## src/rtl/pipe_skid_stage.sv

```systemverilog
// Stallable valid/ready pipeline stage with a two-entry skid buffer.
// in_ready depends only on state and rst, so it has no path from out_ready.
module pipe_skid_stage #(
  parameter int WIDTH = 128
) (
  input  logic             clk,
  input  logic             rst,
  input  logic             flush,
  input  logic             in_valid,
  input  logic [WIDTH-1:0] in_data,
  output logic             in_ready,
  output logic             out_valid,
  output logic [WIDTH-1:0] out_data,
  input  logic             out_ready,
  output logic [1:0]       occupancy
);

  typedef enum logic [1:0] {
    EMPTY = 2'd0,
    ONE   = 2'd1,
    TWO   = 2'd2
  } state_t;

  state_t           state;
  logic [WIDTH-1:0] main_q;
  logic [WIDTH-1:0] skid_q;
  logic             accept;
  logic             consume;

  // Outputs decode straight off the state register.
  assign out_valid = (state != EMPTY);
  assign in_ready  = (state != TWO) && !rst;
  assign occupancy = state;
  assign out_data  = main_q;

  assign accept  = in_valid && in_ready;
  assign consume = out_valid && out_ready;

  always_ff @(posedge clk or posedge rst) begin
    if (rst) begin
      state  <= EMPTY;
      main_q <= '0;
      skid_q <= '0;
    end else if (flush) begin
      state  <= EMPTY;
      main_q <= '0;
      skid_q <= '0;
    end else begin
      case (state)
        EMPTY: begin
          if (accept) begin
            main_q <= in_data;
            state  <= ONE;
          end
        end
        ONE: begin
          case ({accept, consume})
            2'b11: main_q <= in_data;
            2'b10: begin
              skid_q <= in_data;
              state  <= TWO;
            end
            2'b01: state <= EMPTY;
            default: ;
          endcase
        end
        TWO: begin
          // Skid word moves forward; no accept is possible here.
          if (consume) begin
            main_q <= skid_q;
            state  <= ONE;
          end
        end
        default: state <= EMPTY;
      endcase
    end
  end

endmodule

```

## config.mk

```make
export PLATFORM = ihp-sg13g2
export DESIGN_NAME = pipe_skid_stage
export DESIGN_NICKNAME = d
export VERILOG_FILES = /design/src/rtl/pipe_skid_stage.sv
export SDC_FILE = /design/constraint.sdc
export NUM_CORES = 1
export LEC_CHECK = 0
export ABC_AREA = 1
export BUFFER_PORTS_ARGS = -buffer_cell sg13g2_buf_2
export CAP_MARGIN = 20
export CORE_MARGIN = 20
export CORE_UTILIZATION = 39
export DETAILED_ROUTE_END_ITERATION = 10
export GPL_TIMING_DRIVEN = 0
export SLEW_MARGIN = 20
export SYNTH_ARGS = -nofsm -noshare
export SYNTH_HDL_FRONTEND = slang
export SYNTH_SLANG_ARGS = --single-unit
```

## constraint.sdc

```tcl
create_clock -name clk -period 6.1 [get_ports clk]
set_input_delay 0.915 -clock clk [delete_from_list [all_inputs] [get_ports clk]]
set_output_delay 0.915 -clock clk [all_outputs]
set_load 0.02 [all_outputs]
```

==> results.json, run 1 <==
{
  "outcome": "finished, final reports clean",
  "wl_metal2_mm": 33.2,
  "drtIter0Drc": 539,
  "fmax_mhz": 295,
  "critPathArrivalTime_ps": 3580,
  "ios": 265,
  "dieWidth_microns": 293,
  "ys_seq_area_share_pct": 50.6,
  "routabilityCongestion": 0.535,
  "routed-wl-metal4_mm": 1.43,
  "finClkSkew_ps": 6.64,
  "leakagePower_nw": 2230,
  "cts-resized-gates": 0,
  "cp.required_ps": 6290,
  "rows": 66,
  "synth_cells": 1573,
  "seqCellArea_sq_um": 12600,
  "synth_seq_cells": 258,
  "remaining_drc_errors": 0,
  "diodes": 0,
  "via_count": 12200,
  "firstDrtPassIters": 4,
  "wire_per_inst_microns": 30.4,
  "cts.path.max_buffers": 3,
  "dp_hpwl_mm": 50.1,
  "yosysWarnings": 1,
  "yosysTopAreaCell": "dfrbpq_1",
  "p_per_area_nw_per_um2": 160,
  "postCtsHoldBufs": 0,
  "rsz0062_at_grt": "false",
  "reg2reg_depth": 15,
  "synth_area_sq_um": 25000,
  "nNetsFinal": 2185,
  "holdWs_ps": 283,
  "multi_input_area_sq_um": 9430,
  "clk_latency_ps": 300,
  "cts_tree": "built",
  "grt_pass1_vias": 12800,
  "yosysTopAreaCellShare_pct": 50.6,
  "htree_levels": 3,
  "cts_setup_buffers": 0,
  "setup_violations": 0,
  "n_tap_cell": 0,
  "tightest_slew_ps": 844,
  "ant_nets": 0,
  "slew_viol_final": 0,
  "fin_crit_ps": 3390,
  "cts_root_buffer": "buf_8",
  "cts_made_buffers": 42,
  "grt_pass1_wl_mm": 93.6,
  "finalCritPeriodShare_pct": 55.5,
  "whs_path_depth": 2,
  "slew_headroom_pct": 66.3,
  "grt_antenna_before_repair": 0,
  "vias_per_cell": 5.92,
  "portBuffers": 264,
  "clk_pin_slew_ps": 30,
  "grt_util_all_layers_pct": 9.42,
  "worst_ir_drop_vdd_mv": 2.39,
  "pre_cts_slack_ps": 2370,
  "drv_fanout": 0,
  "clkSinkCount": 258,
  "drive_above_1_share_pct": 31.6,
  "fin_setup_tns_ps": 0,
  "final_common_cell": "buf_2",
  "cp-start-kind": "input pin",
  "total_power_mw": 4.89,
  "syn_to_final_growth_pct": 22.9,
  "drv_cap": 0,
  "synth_top_cells_by_area": "dfrbpq_1 (51%), nand2_2 (11%), nand3_1 (9.4%)",
  "worstSetupEndpointType": "register",
  "syn_area_per_cell_sq_um": 15.9,
  "fillers": 3689,
  "highest_layer": "Metal5",
  "mostFrequentLayoutCells": "buf_2 (293), nand2_1 (278), nand3_1 (258), dfrbpq_1 (258), nand2_2 (242)",
  "grt_max_degree": 9,
  "wl_metal3_mm": 28.0,
  "hold_viol": 0,
  "setup_slack_ps": 2710,
  "initial_utilization_pct": 39.6,
  "worst-setup-path-type": "in2reg",
  "synth_nets": 1706,
  "netlist-cell-type-count": 20,
  "die_area_sq_um": 85900,
  "grt-ovfl-total": 0,
  "core_area_sq_um": 63000,
  "routed_wl_mm": 62.7,
  "dieHeight_microns": 293,
  "min_path_type": "reg2reg",
  "path_max_fanout": 8
}
worst max-delay path, cell delays in order:
cell and delay, ps:
buf_2 60, inv_1 130, buf_1 190, buf_1 180, buf_1 220, nand3_1 100, buf_4 110, nand2_1 50
nand2_1 40, nand2_1 70, buf_8 100, nand2_2 60, buf_16 90, buf_1 630, buf_16 230, buf_1 250
nand2_2 90, nand2_2 40
synth_stat cells (all sizes together):
library cell  count
a21oi           129
and2              1
buf             132
dfrbpq          258
inv             136
nand2           520
nand2b            1
nand3           258
nand3b            1
nand4             2
nor2              4
nor3              1
o21ai           130
per-stage QoR:
stage / instances / cell area [sq um] / utilization, %
3_3_place_gp: 1837 / 27400 / 43.4
6_report: 2058 / 30700 / 48.7
3_5_place_dp: 2008 / 28600 / 45.4
5_1_grt: 2058 / 30700 / 48.7
2_1_floorplan: 1573 / 25000 / -
4_1_cts: 2058 / 30700 / 48.7
state kept, by name, indices dropped and copies added, names as in the netlist:
signal / cells
occupancy: 2
out_data: 128
skid_q: 128
power by group:
part	internal, mW	total (mW)	switching (mW)
Sequential	2.50	2.57	0.0668
Combinational	0.301	0.699	0.398
Clock	1.08	1.62	0.542
Total	3.88	4.89	1.01
kinds of logic after synthesis:
kind of cell | Yosys count | share of synthesized area [%]
AOI/OAI and AO/OA | 259 | 9.41
DFF | 258 | 50.6
buffers and inverters | 268 | 11.6
and+or+nand+nor | 788 | 28.4
worst paths after layout:
kind | to | slack [ps] | from
max reg2reg | out_data[10] | 3740 | occupancy[0]
max in group asynchronous | out_data[62] | 3860 | rst
max | out_data[10] | 2710 | rst
min | out_data[92] | 280 | out_data[92]
min reg2reg | out_data[92] | 280 | out_data[92]
min in group asynchronous | skid_q[18] | 1160 | rst
layout make-up:
| cell class | instances | share of cell area, % |
|---|---|---|
| Multi-Input combinational cell | 1047 | 30.7 |
| Sequential cell | 258 | 41.2 |
| Buffer | 132 | 7.02 |
| Inverter | 136 | 2.44 |
| Clock buffer | 50 | 6.75 |
| Timing Repair Buffer | 435 | 11.9 |
metal layers:
layer | global-route usage (%) | up-vias
Metal5 | 0 | -
Metal4 | 0.111 | 4
Metal3 | 15.2 | 249
Metal2 | 23.2 | 5682
Metal1 | - | 6257
Power figures use the tool's default switching activity.
==> inputs of run 2 (changes only) <==
==> constraint.sdc (replaced) <==
create_clock -name clk -period 2.9 [get_ports clk]
set_input_delay 0.435 -clock clk [delete_from_list [all_inputs] [get_ports clk]]
set_output_delay 0.435 -clock clk [all_outputs]
set_load 0.02 [all_outputs]
==> results.json, run 2 (synthesis results as in run 1) <==
{
  "outcome": "finished, final reports clean",
  "drtIter0Drc": 552,
  "grt_pass1_vias": 12800,
  "p_per_area_nw_per_um2": 336,
  "placed_cells": 2006,
  "tightest_slew_ps": 819,
  "cp.required_ps": 3090,
  "rsz0062_at_grt": "false",
  "drv_cap": 0,
  "clk_latency_ps": 310,
  "remaining_drc_errors": 0,
  "final_cell_area_sq_um": 30700,
  "worstPathCellList": "buf_2 -> inv_4 -> buf_1 -> buf_1 -> buf_1 -> nand3_1 -> buf_4 -> nand2_1 -> nand2_1 -> nand2_1 -> buf_8 -> nand2_2 -> buf_16 -> buf_1 -> buf_16 -> buf_1 -> nand2_2 -> nand2_2",
  "drv_fanout": 0,
  "n_tap_cell": 0,
  "clk_pin_slew_ps": 30,
  "slew_viol_final": 0,
  "grt_util_all_layers_pct": 9.40,
  "dp_hpwl_mm": 49.6,
  "power.switching_fraction_pct": 20.6,
  "fin_crit_ps": 2720,
  "wl_metal2_mm": 33.0,
  "dieWidth_microns": 293,
  "clkSinkCount": 258,
  "min_path_type": "reg2reg",
  "power_frac_comb_pct": 14.3,
  "diodes": 0,
  "ios": 265,
  "via_count": 12100,
  "worst_path_most_repeated_cell": "buf_1",
  "slowest_stage": "buf_1",
  "slew_headroom_pct": 67.3,
  "seqPwrFrac_pct": 52.5,
  "core_area_sq_um": 63000,
  "fin_util_pct": 48.7,
  "portBuffers": 264,
  "grt_pass1_wl_mm": 93.0,
  "cts_tree": "built",
  "fin_cells": 2056,
  "routed_wl_mm": 62.3,
  "worst-setup-path-type": "in2reg",
  "hold_viol": 0,
  "post_dp_cell_area_sq_um": 28600,
  "worstSetupEndpointType": "register",
  "cpPeakStageDelay_ps": 620,
  "initial_utilization_pct": 39.6,
  "leakagePower_nw": 2220,
  "rows": 66,
  "wl_metal3_mm": 28.0,
  "die_area_sq_um": 85900,
  "worst_ir_drop_vdd_mv": 7.20,
  "fillers": 3738,
  "vias_per_cell": 5.91,
  "cts_setup_buffers": 0,
  "finalCritPeriodShare_pct": 93.7,
  "grt_max_degree": 9,
  "mostFrequentLayoutCells": "buf_2 (293), nand2_1 (278), nand3_1 (258), dfrbpq_1 (258), nand2_2 (242)",
  "cts_made_buffers": 42,
  "grt_antenna_before_repair": 0,
  "final_common_cell": "buf_2",
  "finClkSkew_ps": 11.0,
  "cp-start-kind": "input pin",
  "fin_setup_tns_ps": 0,
  "grt-ovfl-total": 0,
  "setup_violations": 0,
  "syn_to_final_growth_pct": 22.8,
  "power_switching_mw": 2.12,
  "wire_per_inst_microns": 30.3,
  "cts-resized-gates": 0,
  "cts.path.max_buffers": 3,
  "cts_root_buffer": "buf_8",
  "drive_above_1_share_pct": 31.7,
  "path_max_fanout": 8,
  "routabilityCongestion": 0.530,
  "htree_levels": 3,
  "routed-wl-metal4_mm": 1.35,
  "ant_nets": 0,
  "p_int_mw": 8.17,
  "clock_power_share_pct": 33.2,
  "dieHeight_microns": 293,
  "rrSetupSlack_ps": 560,
  "critPathArrivalTime_ps": 2900,
  "firstDrtPassIters": 5,
  "postCtsHoldBufs": 0,
  "fmax_mhz": 368,
  "nNetsFinal": 2183
}
run 2: path summary, 6_finish.rpt:
check	end	from	cells after the start
min in group asynchronous	out_data[113]	rst	4
min	out_data[98]	out_data[98]	2
max in group asynchronous	skid_q[68]	rst	7
min reg2reg	out_data[98]	out_data[98]	2
max reg2reg	out_data[15]	occupancy[0]	15
max	out_data[15]	rst	18
run 2: layer usage:
metal   global-route usage (%)  part of all wire [%]
Metal2                    23.0                    53
Metal3                    15.3                    45
Metal4                   0.105                   2.2
Metal5                       0                 0.014
run 2: area by class of cell:
cell class	count	area, sq um	area share (%)
multi-input combinational	1047	9430	30.8
buffer	132	2150	7.02
clock buffer	50	2070	6.76
sequential	258	12600	41.2
timing repair buffer	433	3620	11.8
inverter	136	753	2.45
run 2: power groups by stage:
stage	Clock [mW]	Sequential, mW	Combinational, mW
floorplan	0	5.59	0.728
global route	3.58	5.43	1.60
global placement	0	5.45	1.38
detailed placement	0	5.44	1.48
finish	3.42	5.41	1.47
CTS	3.45	5.41	1.49
run 2: metrics by stage:
| stage | setup WS, ps | hold slack [ps] | power (mW) |
|---|---|---|---|
| after global placement | -186 | 273 | 6.83 |
| after floorplan | 490 | 269 | 6.32 |
| after detailed placement | -164 | 276 | 6.93 |
| after global routing | 32.3 | 255 | 10.6 |
| final | 184 | 281 | 10.3 |
| after CTS | 156 | 267 | 10.4 |
run 2: worst max-delay path, delay by kind of cell:
family / cells / cell delay (ps)
buf+inv: 11 / 2020
simple gates: 7 / 450
==> inputs of run 3 (changes only) <==
--- a/config.mk
+++ b/config.mk
@@ -9,7 +9,7 @@
 export BUFFER_PORTS_ARGS = -buffer_cell sg13g2_buf_2
 export CAP_MARGIN = 20
 export CORE_MARGIN = 20
-export CORE_UTILIZATION = 39
+export CORE_UTILIZATION = 40
 export DETAILED_ROUTE_END_ITERATION = 10
 export GPL_TIMING_DRIVEN = 0
 export SLEW_MARGIN = 20
==> results.json, run 3 (synthesis results as in run 1) <==
{
  "fin_crit_ps": 2590,
  "clk_latency_ps": 310,
  "outcome": "finished, final reports clean",
  "grt-ovfl-total": 0,
  "cts_tree": "built",
  "routabilityCongestion": 0.542,
  "cp-start-kind": "input pin",
  "cts-resized-gates": 0,
  "grt_util_all_layers_pct": 9.69,
  "ios": 265,
  "hold_viol": 0,
  "die_area_sq_um": 84000,
  "routed_wl_mm": 63.1,
  "cts_made_buffers": 42,
  "final_cell_area_sq_um": 30700,
  "worstSetupEndpointType": "register",
  "final_common_cell": "buf_2",
  "core_area_sq_um": 61300,
  "critical_path.top_delay_family": "buffers and inverters",
  "worst_ir_drop_vdd_mv": 4.57,
  "grt_max_degree": 9,
  "cp.required_ps": 3090,
  "htree_levels": 3,
  "nNetsFinal": 2184,
  "portBuffers": 264,
  "drv_fanout": 0,
  "drtIter0Drc": 617,
  "dp_hpwl_mm": 49.5,
  "via_count": 12100,
  "slew_viol_final": 0,
  "slowest_stage": "buf_1",
  "cts_setup_buffers": 0,
  "p_per_area_nw_per_um2": 336,
  "path_max_fanout": 8,
  "n_tap_cell": 0,
  "drv_cap": 0,
  "worst_path_most_repeated_cell": "buf_1",
  "critPathLaunch": "rst",
  "remaining_drc_errors": 0,
  "rsz0062_at_grt": "false",
  "cts_root_buffer": "buf_8",
  "worstPathCellList": "buf_2 -> inv_4 -> buf_1 -> buf_1 -> nand3_1 -> buf_4 -> nand2_1 -> nand2_1 -> nand2_1 -> buf_8 -> nand2_2 -> buf_16 -> buf_1 -> buf_16 -> buf_1 -> nand2_2 -> nand2_2",
  "leakagePower_nw": 2120,
  "drive_above_1_share_pct": 31.6,
  "post_dp_cell_area_sq_um": 28600,
  "grt_antenna_before_repair": 0,
  "fmax_mhz": 386,
  "cpPeakStageDelay_ps": 610,
  "mostFrequentLayoutCells": "buf_2 (293), nand2_1 (278), nand3_1 (258), dfrbpq_1 (258), nand2_2 (242)",
  "fin_setup_tns_ps": 0,
  "rows": 65,
  "grt_pass1_vias": 12700,
  "firstDrtPassIters": 4,
  "setup_violations": 0,
  "wire_per_inst_microns": 30.7,
  "cts.path.max_buffers": 3,
  "rr_startpoint": "occupancy[0]",
  "clk_pin_slew_ps": 30,
  "syn_to_final_growth_pct": 22.8,
  "finClkSkew_ps": 11.2,
  "tightest_slew_ps": 810,
  "critPathArrivalTime_ps": 2780,
  "slew_headroom_pct": 67.7,
  "diodes": 0,
  "worstHoldStart": "out_data[88]",
  "vias_per_cell": 5.90,
  "finalCritPeriodShare_pct": 89.4,
  "dieHeight_microns": 290,
  "ant_nets": 0,
  "postCtsHoldBufs": 0,
  "dieWidth_microns": 290,
  "grt_pass1_wl_mm": 94.2,
  "holdWs_ps": 282,
  "min_path_type": "reg2reg",
  "initial_utilization_pct": 40.7,
  "worst-setup-path-type": "in2reg",
  "fillers": 3581,
  "cp_num_buf_inv": 10,
  "clkSinkCount": 258
}
-- run 3: worst min-delay path: cells and delay by family, from the launching register on --
| family | cells | cell delay (ps) |
|---|---|---|
| flops | 1 | 180 |
| simple gates | 2 | 70 |
-- run 3: routing by layer --
metal	share of wire (%)	routed length [microns]	up-vias	global-route usage, %
Metal1	-	-	6251	-
Metal2	53	33700	5664	24.3
Metal3	44	27900	214	15.4
Metal4	2.3	1430	0	0
Metal5	0	0	-	0
-- run 3: where the power goes --
part | switching [mW] | total, mW | internal [mW]
sequential | 0.140 | 5.41 | 5.27
combinational | 0.838 | 1.47 | 0.631
clock | 1.16 | 3.43 | 2.27
total | 2.13 | 10.3 | 8.17
-- run 3: final cells by class --
type	instances	area (sq um)	share of cell area (%)
buffer	132	2150	7.02
clock buffer	50	2070	6.75
inverter	136	753	2.45
multi-input combinational	1047	9430	30.7
sequential	258	12600	41.2
timing repair buffer	434	3630	11.8
-- run 3: worst paths after layout --
path	endpoint	slack [ps]	cells after the start
worst max-delay path	out_data[12]	310	17
worst min-delay path	out_data[88]	280	2
worst max register to register	out_data[12]	550	15
worst min register to register	out_data[88]	280	2
max in group asynchronous	out_data[34]	1260	7
min in group asynchronous	skid_q[103]	750	4
-- run 3: metrics by stage --
| stage | power (mW) | util [%] | setup slack (ps) | instances |
|---|---|---|---|---|
| after floorplan | 6.32 | - | 490 | 1573 |
| after global placement | 6.83 | 44.6 | -97.0 | 1837 |
| after detailed placement | 6.93 | 46.6 | -89.7 | 2007 |
| after CTS | 10.4 | 50.0 | 237 | 2057 |
| after global routing | 10.6 | 50.0 | 107 | 2057 |
| final | 10.3 | 50.0 | 306 | 2057 |
